## src/rtl/v_mul_seq_pkg.sv

```systemverilog
// Shared vector definitions: element-width codes, register geometry and the
// sequencer state encoding.
// Pure declarations, no latency; no flow control.
package v_mul_seq_pkg;

  // Element width codes carried on sew.
  localparam logic [2:0] SEW_8  = 3'b000;
  localparam logic [2:0] SEW_16 = 3'b001;
  localparam logic [2:0] SEW_32 = 3'b010;

  // Default vector register geometry: VLEN bits, NW 32-bit words.
  localparam int VLEN_DEF = 512;
  localparam int NW_DEF   = VLEN_DEF / 32;

  typedef enum logic [1:0] {
    ST_IDLE  = 2'd0,
    ST_ISSUE = 2'd1,
    ST_DRAIN = 2'd2
  } state_e;

  function automatic logic sew_legal(input logic [2:0] sew);
    return (sew <= SEW_32);
  endfunction

endpackage

```

## src/rtl/v_mul_seq_tail_be.sv

```systemverilog
// Byte-enable for a writeback word: full word, or only the live low bytes of a
// partially filled last word.
// Combinational, zero latency; no flow control.
// Ports: vl_eff (clamped element count), sew (element width code),
//        is_last (word is the final one of the operation), be (byte enables).
module v_tail_be
  import v_mul_seq_pkg::*;
(
  input  logic [6:0] vl_eff,
  input  logic [2:0] sew,
  input  logic       is_last,
  output logic [3:0] be
);

  // nbytes = (elements left over in the last word) * (bytes per element)
  logic [2:0] nbytes;

  always_comb begin
    nbytes = 3'd0;
    case (sew)
      SEW_8:   nbytes = {1'b0, 2'(vl_eff % 7'd4)};
      SEW_16:  nbytes = {1'(vl_eff % 7'd2), 2'b00} >> 1;
      default: nbytes = 3'd0;
    endcase
    be = 4'b1111;
    if (is_last && (nbytes != 3'd0)) begin
      be = 4'((5'd1 << nbytes) - 5'd1);
    end
  end

endmodule

```

## src/rtl/v_mul_seq.sv

```systemverilog
// Sequences a vector multiply: reads word pairs from the register file, feeds an
// external multiplier and writes back the packed low-half products.
// Latency: first read 1 cycle after start, each write 1+MUL_LAT cycles after its read,
// done 1 cycle after the last write; no backpressure, one word per cycle.
// Ports: start/vl/sew/vs1/vs2/vd request, busy/done/err status,
//        rf_rd_* read port, mul_* multiplier interface, rf_wr_* writeback port.
module v_mul_seq
  import v_mul_seq_pkg::*;
#(
  parameter int MUL_LAT = 1,
  parameter int VLEN    = VLEN_DEF
) (
  input  logic        clk,
  input  logic        nrst,
  input  logic        start,
  input  logic [6:0]  vl,
  input  logic [2:0]  sew,
  input  logic [4:0]  vs1,
  input  logic [4:0]  vs2,
  input  logic [4:0]  vd,
  output logic        busy,
  output logic        done,
  output logic        err,
  output logic        rf_rd_en,
  output logic [3:0]  rf_rd_word,
  output logic [4:0]  rf_rd_vreg_a,
  output logic [4:0]  rf_rd_vreg_b,
  input  logic [31:0] rf_rd_data_a,
  input  logic [31:0] rf_rd_data_b,
  output logic [31:0] mul_op_A,
  output logic [31:0] mul_op_B,
  output logic [2:0]  mul_sew,
  output logic        mul_is_mul,
  input  logic [31:0] mul_result,
  output logic        rf_wr_en,
  output logic [4:0]  rf_wr_vreg,
  output logic [3:0]  rf_wr_word,
  output logic [3:0]  rf_wr_be,
  output logic [31:0] rf_wr_data
);

  localparam int NW    = VLEN / 32;
  localparam int PD    = 1 + MUL_LAT;  // read-data stage plus multiplier stages
  localparam int CAP8  = NW * 4;
  localparam int CAP16 = NW * 2;
  localparam int CAP32 = NW;

  state_e     state_q, state_d;
  logic [6:0] vl_eff_q, vl_eff_d;
  logic [4:0] nwd_q, nwd_d;
  logic [2:0] sew_q;
  logic [4:0] vs1_q, vs2_q, vd_q;
  logic [3:0] word_q;
  logic       done_q, err_q;

  logic [PD-1:0] p_vld;
  logic [PD-1:0] p_last;
  logic [3:0]    p_word [PD];
  logic [3:0]    p_be   [PD];

  logic       accept, go, issue_last, wr_last;
  logic [3:0] tail_be;

  assign accept = (state_q == ST_IDLE) && start;
  assign go     = accept && sew_legal(sew) && (vl != 7'd0);

  // Clamp the element count to what fits in one register, then count words.
  always_comb begin
    vl_eff_d = vl;
    nwd_d    = 5'd0;
    case (sew)
      SEW_8: begin
        if ({25'd0, vl} >= 32'(CAP8)) vl_eff_d = 7'(CAP8);
        nwd_d = 5'(({1'b0, vl_eff_d} + 8'd3) >> 2);
      end
      SEW_16: begin
        if ({25'd0, vl} >= 32'(CAP16)) vl_eff_d = 7'(CAP16);
        nwd_d = 5'(({1'b0, vl_eff_d} + 8'd1) >> 1);
      end
      default: begin
        if ({25'd0, vl} >= 32'(CAP32)) vl_eff_d = 7'(CAP32);
        nwd_d = 5'(vl_eff_d);
      end
    endcase
  end

  assign issue_last = (state_q == ST_ISSUE) && ({1'b0, word_q} == (nwd_q - 5'd1));
  assign wr_last    = p_vld[PD-1] && p_last[PD-1];

  v_tail_be u_tail_be (
    .vl_eff  (vl_eff_q),
    .sew     (sew_q),
    .is_last (issue_last),
    .be      (tail_be)
  );

  // DRAIN leaves on the last write itself so busy drops together with done.
  always_comb begin
    state_d = state_q;
    case (state_q)
      ST_IDLE:  if (go)         state_d = ST_ISSUE;
      ST_ISSUE: if (issue_last) state_d = ST_DRAIN;
      ST_DRAIN: if (wr_last)    state_d = ST_IDLE;
      default:                  state_d = ST_IDLE;
    endcase
  end

  always_ff @(posedge clk or negedge nrst) begin
    if (!nrst) begin
      state_q  <= ST_IDLE;
      vl_eff_q <= '0;
      nwd_q    <= '0;
      sew_q    <= '0;
      vs1_q    <= '0;
      vs2_q    <= '0;
      vd_q     <= '0;
      word_q   <= '0;
      done_q   <= 1'b0;
      err_q    <= 1'b0;
    end else begin
      state_q <= state_d;
      if (accept) begin
        vl_eff_q <= vl_eff_d;
        nwd_q    <= nwd_d;
        sew_q    <= sew;
        vs1_q    <= vs1;
        vs2_q    <= vs2;
        vd_q     <= vd;
      end
      if (go) begin
        word_q <= '0;
      end else if (state_q == ST_ISSUE) begin
        word_q <= word_q + 4'd1;
      end
      // Degenerate requests (illegal sew or vl=0) complete immediately.
      done_q <= (accept && !go) || wr_last;
      err_q  <= accept && !sew_legal(sew);
    end
  end

  // Per-word tracking pipeline, stage 0 aligned with the read data.
  always_ff @(posedge clk or negedge nrst) begin
    if (!nrst) begin
      p_vld  <= '0;
      p_last <= '0;
      for (int i = 0; i < PD; i++) begin
        p_word[i] <= '0;
        p_be[i]   <= '0;
      end
    end else begin
      p_vld[0]  <= (state_q == ST_ISSUE);
      p_last[0] <= issue_last;
      p_word[0] <= word_q;
      p_be[0]   <= tail_be;
      for (int i = 1; i < PD; i++) begin
        p_vld[i]  <= p_vld[i-1];
        p_last[i] <= p_last[i-1];
        p_word[i] <= p_word[i-1];
        p_be[i]   <= p_be[i-1];
      end
    end
  end

  assign busy = (state_q != ST_IDLE);
  assign done = done_q;
  assign err  = err_q;

  assign rf_rd_en     = (state_q == ST_ISSUE);
  assign rf_rd_word   = rf_rd_en ? word_q : 4'd0;
  assign rf_rd_vreg_a = rf_rd_en ? vs1_q  : 5'd0;
  assign rf_rd_vreg_b = rf_rd_en ? vs2_q  : 5'd0;

  // Operands are gated so the multiplier sees zeros outside valid data.
  assign mul_is_mul = p_vld[0];
  assign mul_op_A   = p_vld[0] ? rf_rd_data_a : 32'd0;
  assign mul_op_B   = p_vld[0] ? rf_rd_data_b : 32'd0;
  assign mul_sew    = sew_q;

  assign rf_wr_en   = p_vld[PD-1];
  assign rf_wr_vreg = rf_wr_en ? vd_q         : 5'd0;
  assign rf_wr_word = rf_wr_en ? p_word[PD-1] : 4'd0;
  assign rf_wr_be   = rf_wr_en ? p_be[PD-1]   : 4'd0;
  assign rf_wr_data = rf_wr_en ? mul_result   : 32'd0;

endmodule
```

## config.mk

```make
export PLATFORM = ihp-sg13g2
export DESIGN_NAME = v_mul_seq
export DESIGN_NICKNAME = d
export VERILOG_FILES = /design/src/rtl/v_mul_seq_pkg.sv /design/src/rtl/v_mul_seq_tail_be.sv /design/src/rtl/v_mul_seq.sv
export SDC_FILE = /design/constraint.sdc
export NUM_CORES = 1
export LEC_CHECK = 0
export BUFFER_PORTS_ARGS = -buffer_cell sg13g2_buf_2
export CAP_MARGIN = 25
export CORE_ASPECT_RATIO = 1.5
export CORE_MARGIN = 30
export CORE_UTILIZATION = 39
export DETAILED_ROUTE_END_ITERATION = 10
export PLACE_DENSITY = 0.79
export SLEW_MARGIN = 10
export SYNTH_ARGS = -nofsm -noshare
export SYNTH_HDL_FRONTEND = slang
export SYNTH_HIERARCHICAL = 1
export SYNTH_SLANG_ARGS = --single-unit
export TNS_END_PERCENT = 30
```

## constraint.sdc

```tcl
create_clock -name clk -period 1.1 [get_ports clk]
set_clock_uncertainty 0.05 [all_clocks]
set_input_delay 0.11 -clock clk [delete_from_list [all_inputs] [get_ports clk]]
set_output_delay 0.11 -clock clk [all_outputs]
set_load 0.1 [all_outputs]
```

# --- Word-level counts from Yosys, hierarchy flattened ---
# Index checks and enable logic that the tools add are counted.
totals:
  register_bits: 53
  latch_bits: 0
  ramBits: 0
  romBits: 0
  input_bits: 124
  output_inout_bits: 132
  word_cells: 77
  memories: 0
op_classes:
  addsub: 5
  multipliers: 0
  div: 0
  order_cmp: 4
  eq_ne: 8
  n_shift: 1
  mux: 24
  bitwise_logic: 0
  n_reduce_logical: 19
op_table:
  columns: ["cell", "n"]
  rows:
  - ["32-bit 2-to-1 mux", 3]
  - ["4-bit 2-to-1 mux", 6]
  - ["5-bit 2-to-1 mux", 4]
  - ["7-bit 2-to-1 mux", 2]
  - ["6-bit 2-to-1 mux", 2]
  - ["5-bit case mux with 2 select lines", 1]
  - ["1-bit logical AND", 8]
  - ["2-bit case mux with 2 select lines", 2]
  - ["7-bit by 2-bit adder with 7-bit output, second input constant", 1]
  - ["7-bit by 5-bit greater-or-equal comparator with 1-bit output, second input constant", 1]
  - ["7-bit by 6-bit greater-or-equal comparator with 1-bit output, second input constant", 1]
  - ["7-bit greater-or-equal comparator, second input constant", 1]
  - ["7-bit nonzero test", 1]
  - ["6-bit by 1-bit adder with 6-bit output, second input constant", 1]
  - ["3-bit by 1-bit == test with 1-bit output, second input constant", 2]
  - ["3-bit zero test", 2]
  - ["2-bit 2-to-1 mux", 3]
  - ["2-bit case mux with 3 select lines", 1]
  - ["4-bit by 5-bit == test with 1-bit output", 1]
  - ["5-bit by 1-bit subtractor with 5-bit output, second input constant", 1]
  - ["4-bit by 1-bit adder with 4-bit output, second input constant", 1]
  - ["2-bit != test, second input constant", 2]
  - ["2-bit nonzero test", 2]
  - ["1-bit by 2-bit << shifter with 4-bit output, first input constant", 1]
  - ["10 further kinds", 11]

# --- Logic depth before layout (Yosys ltp) ---
# Gate-level depths: netlist (run 1).
depth:
  word_depth: 7
  mapped_depth: 8
  ltp_nobuf: 8

# --- Modules after synthesis ---
# Netlist (run 1), hierarchy kept.
modules_own_cells:
  columns: ["mod", "instances", "cells_per_inst", "area_each_um2", "seq_area_each_um2"]
  rows:
  - ["v_mul_seq", 1, 350, 5724.3, 2841.4]
  - ["v_tail_be", 1, 10, 96.2, 0.0]

# --- Worst setup path before layout (run 1) ---
# No wires, ideal clock.
synth_path:
  path_kind: "flip-flop to output port"
  from: "reg state_q[0]"
  to: "out rf_rd_vreg_a[0]"
  arrival_time_ns: 1.294
  t_required_ns: 0.940
  slack_ns: -0.354
  path_stages_with_launch: 5
  path_buffers: 2
  path_cell_list: "dfrbpq_1 nor2b_1 buf_1 buf_1 and2_1"
synth_between:
  elab_chain_cells: 2
synth_lines:
  columns: ["element", "line", "rtl"]
  rows:
  - ["start: declaration", "v_mul_seq.sv:48", "state_e state_q, state_d;"]
  - ["start signal: assignment", "v_mul_seq.sv:121", "state_q <= state_d;"]
  - ["2-bit by 1-bit == test with 1-bit output", "v_mul_seq.sv:168", "assign rf_rd_en = (state_q == ST_ISSUE);"]
  - ["via rf_rd_en", "v_mul_seq.sv:24", "output logic rf_rd_en,"]
  - ["5-bit 2-to-1 mux", "v_mul_seq.sv:170", "assign rf_rd_vreg_a = rf_rd_en ? vs1_q : 5'd0;"]
  - ["end: declaration", "v_mul_seq.sv:26", "output logic [4:0] rf_rd_vreg_a,"]
# The timed path passes the listed nets, and every way through them passes these cells.

# --- Worst setup path after layout (run 1) ---
layout_path:
  from: "reg nwd_q[2]"
  to: "reg p_be[5] in the netlist's numbering"
layout_between:
  elab_chain_cells: 5
layout_lines:
  columns: ["element", "line", "rtl"]
  rows:
  - ["start: declaration", "v_mul_seq.sv:50", "logic [4:0] nwd_q, nwd_d;"]
  - ["start signal: assignment", "v_mul_seq.sv:124", "nwd_q <= nwd_d;"]
  - ["5-bit by 1-bit subtractor with 5-bit output", "v_mul_seq.sv:87", "assign issue_last = (state_q == ST_ISSUE) && ({1'b0, word_q} == (nwd_q - 5'd1));"]
  - ["4-bit by 5-bit == test with 1-bit output", "v_mul_seq.sv:87", null]
  - ["1-bit logical AND", "v_mul_seq.sv:87", null]
  - ["via issue_last", "v_mul_seq.sv:61", "logic accept, go, issue_last, wr_last;"]
  - ["1-bit logical AND", "v_mul_seq_tail_be.sv:26", "if (is_last && (nbytes != 3'd0)) begin"]
  - ["4-bit 2-to-1 mux", "v_mul_seq_tail_be.sv:26", null]
  - ["via tail_be[1]", "v_mul_seq.sv:62", "logic [3:0] tail_be;"]
  - ["end signal: indexed assignment", "v_mul_seq.sv:159", "p_be[i] <= p_be[i-1];"]
  - ["end: declaration", "v_mul_seq.sv:59", "logic [3:0] p_be [PD];"]
# The timed path passes the listed nets, and every way through them passes these cells.
# A chain may end at the register's enable or synchronous reset.

==> results of run 1 <==
what timing repair did:
action,4_1_cts,5_1_grt
hold buffers,0,0
resized for setup,42,46
endpoints found under the setup margin,72,74
setup buffers,5,7
pin swaps,9,13
state kept, by name (all words and copies together), names as in the netlist:
signal	cells
done	1
err	1
mul_sew	3
nwd_q	5
p_be	8
p_last	2
p_vld	2
p_word	8
state_q	2
vd_q	5
vl_eff_q	2
vs1_q	5
vs2_q	5
word_q	4
stage by stage:
step | setup TNS [ns] | utilization | std cells | hold WS [ns]
floorplan | -6.91 | - | 340 | 0.134
global placement | -0.00718 | 0.812 | 622 | 0.134
detailed placement | -0.355 | 0.812 | 622 | 0.137
CTS | -0.498 | 0.850 | 642 | 0.0697
global route | -3.02 | 0.875 | 649 | 0.0641
finish | -1.10 | 0.875 | 649 | 0.0755
final timing paths:
check	slack (ns)	from	endpoint
min reg2reg	0.15	p_word[5]$_DFF_PN0_	p_word[1]$_DFF_PN0_
min	0.08	vs1[4]	vs1_q[4]$_DFFE_PN0P_
max	-0.15	nwd_q[2]$_DFFE_PN0P_	p_be[5]$_DFF_PN0_
min in group asynchronous	0.14	nrst	p_word[4]$_DFF_PN0_
max in group asynchronous	0.48	nrst	p_be[3]$_DFF_PN0_
max reg2reg	-0.15	nwd_q[2]$_DFFE_PN0P_	p_be[5]$_DFF_PN0_
layout make-up:
cell class | instances | area, um^2 | share of cell area
timing repair buffer | 321 | 6320 | 0.524
multi-input combinational | 247 | 2800 | 0.232
sequential | 53 | 2610 | 0.216
clock buffer | 12 | 234 | 0.0194
inverter | 12 | 79.8 | 0.00662
clock inverter | 3 | 16.3 | 0.00135
tie | 1 | 7.26 | 0.000601
power by group:
| group | switching (mW) | internal (mW) |
|---|---|---|
| registers | 0.444 | 3.64 |
| logic | 8.60 | 6.51 |
| clock network | 0.484 | 0.641 |
| total | 9.53 | 10.8 |
metal layers:
| metal | global-route usage | vias up | share of wire |
|---|---|---|---|
| Metal3 | 0.187 | 282 | 0.48 |
| Metal2 | 0.269 | 1932 | 0.46 |
| Metal5 | 0 | - | 0.00030 |
| Metal4 | 0.00535 | 2 | 0.064 |
| Metal1 | - | 1758 | - |
worst register-to-register path, delay by kind of cell (launching register included):
family	cells	stage delay, ns
flops	1	0.19
simple gates	4	0.47
buf+inv	1	0.03
compound gates	2	0.21
xor+xnor	1	0.17
==> results.yml, run 1 <==
grt:
  overflow: 0
  track_usage: 0.113
  grt_pass1_vias: 3646
  antenna_found_initial: 0
  grt_max_degree: 9
  grt_pass1_wl_um: 37000
cells_and_area:
  layout_commonest_cell: "buf_2"
  drive_gt1_frac: 0.672
  nFillCells: 324
  n_antenna_cell: 0
  syn2layout_area_growth_pct: 123
  nets: 769
  layout_common_cells: "buf_2, and2_2, buf_16, buf_8, dfrbpq_1"
  design_area_mm2: 0.0121
timing:
  hold_viol: 0
  drv_fanout: 0
  max_freq_ghz: 0.798
  relSlewSlack: 0.901
  worstMarginPinSlew_ns: 0.249
  timing.final.crit_share: 1.14
  rsz0062_at_grt: "true"
  layout_setup_ws_ns: -0.153
  slew_violations: 0
  setup_viol: 17
  period_needed_ns: 1.25
setup_path:
  cpMostUsedCell: "and2_1"
  cp_slowest_cell: "dfrbpq_2"
  critPathLaunchType: "flop"
  cpPeakStageDelay_ns: 0.19
  cp_max_fo: 3
  path_depth: 8
  required_ns: 1.09
  r2r_cells: 8
  worstPathArrival_ns: 1.25
  crit_chain: "xor2_1, and2_1, a221oi_1, a21oi_2, and2_1, inv_2, nor3_2, nand3_1"
  crit_type: "flop to flop"
  cpLargestDelayFamily: "simple AND/OR/NAND/NOR gates"
  path_buf_inv: 1
  endpoint_kind: "flop"
clocking:
  cts_made_buffers: 9
  clk_latency_ns: 0.18
  htree_levels: 3
  cts.clk_slew.worst_paths_ns: 0.03
  clockBufferDepth: 2
  cts_tree: "done"
  root_buffer: "buf_8"
  cts.sinks: 53
synth:
  syn_nets: 464
  avgSynthCellArea_um2: 15.9
  synthCells: 340
  synth_area_mm2: 0.00542
  synth-warning-count: 4
pwr:
  irDropWorstVdd_mv: 31.5
  p_leak_nw: 330
  p_total_mw: 20.3
  p_per_area_mw_per_mm2: 1680
floorplan:
  rows: 38
  ios: 256
  die_h_um: 204
  dieArea_mm2: 0.0319
  n_tap_cell: 0
  start_util: 0.393
  die_w_um: 156
  fp.coreArea_mm2: 0.0138
placed_design:
  io_buffers: 255
  place_ws_ns: -0.0876
  gp_congestion: 0.679
  placed_area_mm2: 0.0112
  dp_hpwl_um: 23100
worst_hold_path:
  hold_class: "input pin to flop"
  holdPathStages: 2
route:
  first_pass_iters: 5
  wl_per_cell_um: 46.2
  first_iter_violations: 363
  ant_nets: 0
  route.vias.total: 3974
  wl_metal3_um: 14400
  dr_wl_metal4_um: 1920
  drt-vias-per-instance: 6.12
  wl_um: 30000
  drt-metal2-wl_um: 13700
  drc_errors: 0
run:
  maxCapViolCount: 0
run_status:
  violations: "negative setup slack"
  outcome: "complete, but fails checks"
No activity file was read; power rests on OpenSTA's default activity.
==> run 2: changes to the inputs <==
--- a/config.mk
+++ b/config.mk
@@ -9,9 +9,10 @@
 export CAP_MARGIN = 25
 export CORE_ASPECT_RATIO = 1.5
 export CORE_MARGIN = 30
-export CORE_UTILIZATION = 39
+export CORE_UTILIZATION = 40
+export CTS_BUF_LIST = sg13g2_buf_8
 export DETAILED_ROUTE_END_ITERATION = 10
-export PLACE_DENSITY = 0.79
+export PLACE_DENSITY = 0.8
 export SLEW_MARGIN = 10
 export SYNTH_ARGS = -nofsm -noshare
 export SYNTH_HDL_FRONTEND = slang
==> run 2 against run 1 <==
- the run still ends with negative setup slack unresolved
- cell area decreased by 1.2%
- fmax decreased by 4.9%
- register-to-register slack got worse by 0.07 ns
- sequential cell count unchanged
- via count increased by 11%
- utilization increased by 2.6 points
- critical path depth unchanged
- largest power group unchanged
==> results.yml, run 2 (synthesized netlist as in run 1, its figures left out) <==
placed_design:
  gp_congestion: 0.746
  post-place-cells: 631
  dp_hpwl_um: 24000
  io_buffers: 255
  place_ws_ns: -0.134
timing:
  drv_fanout: 0
  hold_viol: 0
  slew_violations: 0
  finalSetupTns_ns: -1.18
  layout_setup_ws_ns: -0.218
  relSlewSlack: 0.886
  timing.final.crit_share: 1.20
  rsz0062_at_grt: "true"
  worstMarginPinSlew_ns: 0.285
  max_freq_ghz: 0.759
  period_needed_ns: 1.32
  setup_viol: 22
setup_path:
  crit_start: "nwd_q[0]$_DFFE_PN0P_"
  crit_type: "flop to flop"
  endpoint_kind: "flop"
  cpPeakStageDelay_ns: 0.25
  cp_max_fo: 6
  regToRegEndpoint: "p_be[6]$_DFF_PN0_"
  required_ns: 1.09
  crit_chain: "nand2b_1, o21ai_1, a221oi_1, a21oi_2, and2_1, inv_2, nor3_2, nand2_1"
  r2r_cells: 8
  worstPathArrival_ns: 1.30
  r2r_setup_slack_ns: -0.22
  reg2reg_from: "nwd_q[0]$_DFFE_PN0P_"
  critPathLaunchType: "flop"
  cp_slowest_cell: "dfrbpq_1"
grt:
  grt_max_degree: 9
  antenna_found_initial: 0
  overflow: 0
  track_usage: 0.126
  grt_pass1_wl_um: 40100
  grt_pass1_vias: 3831
worst_hold_path:
  hold_class: "input pin to flop"
  min_delay_worst_endpoint: "vs2_q[3]$_DFFE_PN0P_"
  hold_start: "vs2[3]"
  holdPathStages: 2
route:
  ant_nets: 0
  wl_metal3_um: 15100
  route.vias.total: 4406
  dr_wl_metal4_um: 2530
  drt-metal2-wl_um: 15600
  first_iter_violations: 487
  first_pass_iters: 4
  drt-vias-per-instance: 6.64
  wl_per_cell_um: 50.2
  drc_errors: 0
  wl_um: 33300
run_status:
  violations: "negative setup slack"
  outcome: "complete, but fails checks"
pwr:
  irDropWorstVdd_mv: 18.5
  p_per_area_mw_per_mm2: 1700
  pwr-share-seq: 0.200
  clockPowerShare: 0.057
  swShare: 0.478
  p_sw_mw: 9.70
  p_leak_nw: 302
  comb_power_share: 0.743
  p_int_mw: 10.6
cells_and_area:
  nets: 783
  final_cells: 664
  drive_gt1_frac: 0.654
  layout_commonest_cell: "buf_2"
  nFillCells: 260
  syn2layout_area_growth_pct: 120
  n_antenna_cell: 0
  layout_common_cells: "buf_2, and2_2, buf_8, buf_16, dfrbpq_1"
  utilization: 0.901
  reg.largest.list: "p_be (8), p_word (8)"
clocking:
  cts.sinks: 53
  cts.clk_slew.worst_paths_ns: 0.04
  clockBufferDepth: 2
  cts_tree: "done"
  cts_made_buffers: 9
  root_buffer: "buf_8"
  clk_latency_ns: 0.18
  htree_levels: 3
floorplan:
  ios: 256
  dieArea_mm2: 0.0314
  n_tap_cell: 0
  die_w_um: 155
  start_util: 0.410
  die_h_um: 203
  rows: 37
  fp.coreArea_mm2: 0.0132
run:
  maxCapViolCount: 0
-- run 2: metrics by stage --
stage	instance area [um^2]	total power [mW]	hold WS [ns]
4_1_cts	11500	19.4	0.0702
6_report	11900	20.3	0.0825
3_3_place_gp	11000	17.4	0.134
3_5_place_dp	11000	17.7	0.134
2_1_floorplan	5660	11.5	0.134
5_1_grt	11900	20.7	0.0697
-- run 2: worst max-delay path by stage --
stage,endpoint,slack [ns],depth (start not counted)
6_report,p_be[6]$_DFF_PN0_,-0.22,8
5_1_grt,p_be[6]$_DFF_PN0_,-0.32,8
4_1_cts,p_be[5]$_DFF_PN0_,-0.12,8
3_5_place_dp,p_be[5]$_DFF_PN0_,-0.13,8
3_3_place_gp,p_be[5]$_DFF_PN0_,-0.02,8
2_1_floorplan,rf_wr_be[0],-0.15,3
-- run 2: worst max-delay path, delay by kind of cell (launching register included) --
kind | cells | cell delay, ns
and+or+nand+nor | 4 | 0.47
AOI/OAI and AO/OA | 3 | 0.35
DFF | 1 | 0.25
buffers and inverters | 1 | 0.04
-- run 2: what timing repair did --
| action | in CTS | in global routing |
|---|---|---|
| setup buffers | 7 | 10 |
| resized for setup | 40 | 52 |
| hold buffers | 0 | 0 |
| endpoints found under the setup margin | 50 | 92 |
| pin swaps | 6 | 6 |
-- run 2: cell type report --
type | instances | area (um^2) | share of cell area
repair buffers | 335 | 6220 | 0.522
multi-input cells | 247 | 2770 | 0.232
flip-flops and latches | 53 | 2610 | 0.219
clock buffers | 9 | 212 | 0.0178
inverters | 12 | 70.8 | 0.00594
clock inverters | 7 | 38.1 | 0.00320
tie cells | 1 | 7.26 | 0.000609
-- run 2: power by group through the flow --
stage / clock network [mW] / logic [mW] / registers (mW)
2_1_floorplan: 0 / 7.32 / 4.23
5_1_grt: 1.23 / 15.4 / 4.11
3_5_place_dp: 0 / 13.7 / 4.00
3_3_place_gp: 0 / 13.5 / 3.94
6_report: 1.16 / 15.1 / 4.07
4_1_cts: 1.12 / 14.2 / 4.00
-- run 2: metal layers --
metal,global-route usage,part of all wire
Metal2,0.310,0.47
Metal3,0.199,0.45
Metal4,0.00556,0.076
Metal5,0,0.0055
==> run 3: changes to the inputs <==
--- a/config.mk
+++ b/config.mk
@@ -5,14 +5,14 @@
 export SDC_FILE = /design/constraint.sdc
 export NUM_CORES = 1
 export LEC_CHECK = 0
+export ABC_AREA = 1
 export BUFFER_PORTS_ARGS = -buffer_cell sg13g2_buf_2
 export CAP_MARGIN = 25
 export CORE_ASPECT_RATIO = 1.5
 export CORE_MARGIN = 30
 export CORE_UTILIZATION = 40
-export CTS_BUF_LIST = sg13g2_buf_8
 export DETAILED_ROUTE_END_ITERATION = 10
-export PLACE_DENSITY = 0.8
+export PLACE_DENSITY = 0.79
 export SLEW_MARGIN = 10
 export SYNTH_ARGS = -nofsm -noshare
 export SYNTH_HDL_FRONTEND = slang
==> run 3 against run 2 <==
- the flow still finishes with violations (negative setup slack)
- synthesized cell count increased by 40%
- area after synthesis increased by 7.1%
- first-iteration DRC count decreased by 1.2%
- die area increased by 4.7%
- count of clock-buffer cells in the layout unchanged
- combinational power decreased by 6%
- fmax increased by 17%
- clock power decreased by 9%
- setup slack improved by 0.19 ns
- via count increased by 0.61%
- highest routed layer unchanged
==> results.yml, run 3 <==
run_status:
  outcome: "complete, but fails checks"
  violations: "negative setup slack"
floorplan:
  die_h_um: 208
  ios: 256
  dieArea_mm2: 0.0329
  n_tap_cell: 0
  start_util: 0.413
  rows: 38
  die_w_um: 158
  fp.coreArea_mm2: 0.0141
synth:
  synth-warning-count: 4
  syn_nets: 599
  synth_area_mm2: 0.00581
  avgSynthCellArea_um2: 12.2
  synthCells: 475
cells_and_area:
  syn2layout_area_growth_pct: 103
  drive_gt1_frac: 0.482
  seq_area_mm2: 0.00261
  utilization: 0.837
  final_cells: 780
  nets: 903
  n_antenna_cell: 0
  reg.largest.list: "p_be (8), p_word (8)"
  layout_common_cells: "buf_2, nand2_1, inv_1, buf_16, inv_2"
  nFillCells: 419
  design_area_mm2: 0.0118
  layout_commonest_cell: "buf_2"
  multi_input_comb_area_mm2: 0.00239
route:
  drt-vias-per-instance: 5.68
  ant_nets: 0
  first_iter_violations: 481
  wl_metal3_um: 11600
  dr_wl_metal4_um: 2110
  route.vias.total: 4433
  wl_um: 29100
  first_pass_iters: 4
  drt-metal2-wl_um: 15100
  wl_per_cell_um: 37.2
  drc_errors: 0
pwr:
  p_sw_mw: 9.71
  p_leak_nw: 331
  comb_power_share: 0.735
  p_int_mw: 9.64
  p_per_area_mw_per_mm2: 1640
  pwr-share-seq: 0.211
  swShare: 0.502
  irDropWorstVdd_mv: 14.8
  clockPowerShare: 0.054
placed_design:
  post-place-cells: 759
  io_buffers: 255
  placed_area_mm2: 0.0110
  gp_congestion: 0.669
  dp_hpwl_um: 21800
clocking:
  root_buffer: "buf_8"
  cts.clk_slew.worst_paths_ns: 0.03
  clockBufferDepth: 2
  cts_tree: "done"
  hold_buffers: 0
  htree_levels: 3
  cts.sinks: 53
  clk_latency_ns: 0.17
  cts_made_buffers: 9
setup_path:
  endpoint_kind: "output pin"
  cp_max_fo: 5
  cpPeakStageDelay_ns: 0.20
  crit_type: "flop to output pin"
  crit_chain: "inv_2, nand2_2, buf_4, buf_1, nor2b_1, buf_16"
  critPathLaunchType: "flop"
  required_ns: 0.94
  cp_slowest_cell: "dfrbpq_2"
  worstPathArrival_ns: 0.97
timing:
  drv_fanout: 0
  period_needed_ns: 1.13
  slew_violations: 0
  hold_viol: 0
  layout_setup_ws_ns: -0.0291
  worstMarginPinSlew_ns: 0.238
  timing.final.crit_share: 1.03
  max_freq_ghz: 0.886
  rsz0062_at_grt: "true"
  whs_ns: 0.0813
  finalSetupTns_ns: -0.0801
  setup_viol: 4
  relSlewSlack: 0.905
grt:
  grtUsagemetal4: 0.00711
  track_usage: 0.101
  top_usage_layer: "Metal2"
  metal3_usage: 0.144
  grt_pass1_vias: 3835
  antenna_found_initial: 0
  grt_pass1_wl_um: 34100
  grt_use_metal2: 0.267
  grt_max_degree: 9
  overflow: 0
worst_hold_path:
  hold_class: "input pin to flop"
run:
  maxCapViolCount: 0
==> run 3: cell types whose count changed in the layout (fill, tap and decap cells not counted), sizes merged, moves of 6 or more <==
cell / previous run / this run
nor3: 10 / 3
nor4: 6 / 0
a21o: 6 / 0
buf: 344 / 320
nand2: 9 / 140
inv: 19 / 140
nor2b: 5 / 19
a221oi: 6 / 0
nor2: 18 / 39
nand3: 3 / 12
and2: 126 / 1
==> run 3: routing by layer <==
metal,vias to the layer above,part of all wire
Metal5,-,0.0065
Metal4,6,0.073
Metal3,257,0.40
Metal2,2163,0.52
Metal1,2007,-
==> run 3: worst max-delay path: cells and delay by family, from the launching register on <==
kind | cells | cell delay, ns
flops | 1 | 0.20
buf+inv | 4 | 0.37
simple gates | 2 | 0.23
==> run 3: area by class of cell <==
class / instances / share of cell area
timing repair buffer: 311 / 0.483
sequential: 53 / 0.222
multi-input combinational: 266 / 0.203
inverter: 137 / 0.0722
clock buffer: 9 / 0.0180
clock inverter: 3 / 0.00139
tie: 1 / 0.000616
==> run 3: metrics by stage <==
stage / setup slack [ns] / power [mW]
2_1_floorplan: -0.156 / 11.5
3_5_place_dp: -0.0378 / 17.1
5_1_grt: -0.105 / 19.9
3_3_place_gp: 0.0798 / 16.8
4_1_cts: 0.000109 / 18.5
6_report: -0.0291 / 19.3
==> run 3: repair_timing <==
item	CTS	global route
setup buffers	2	7
pin swaps	5	8
cloned	0	0
setup endpoints to repair	49	112
gates resized for setup	48	61
==> run 3: power by group through the flow <==
stage,clock network (mW),registers [mW],logic (mW)
after floorplan,0,4.26,7.26
after global routing,1.14,4.14,14.6
after CTS,1.06,4.02,13.5
after detailed placement,0,4.02,13.1
after global placement,0,3.99,12.8
final,1.05,4.08,14.2
==> run 3: worst paths after layout <==
path | endpoint | slack [ns] | depth (start not counted) | from
max | rf_rd_vreg_b[0] | -0.03 | 6 | state_q[1]$_DFFE_PN0P_
min reg2reg | p_be[0]$_DFF_PN0_ | 0.14 | 0 | p_be[4]$_DFF_PN0_
max reg2reg | p_be[6]$_DFF_PN0_ | -0.03 | 7 | nwd_q[1]$_DFFE_PN0P_
min in group asynchronous | p_be[6]$_DFF_PN0_ | 0.14 | 1 | nrst
max in group asynchronous | vs2_q[2]$_DFFE_PN0P_ | 0.52 | 3 | nrst
min | vs2_q[2]$_DFFE_PN0P_ | 0.08 | 2 | vs2[2]
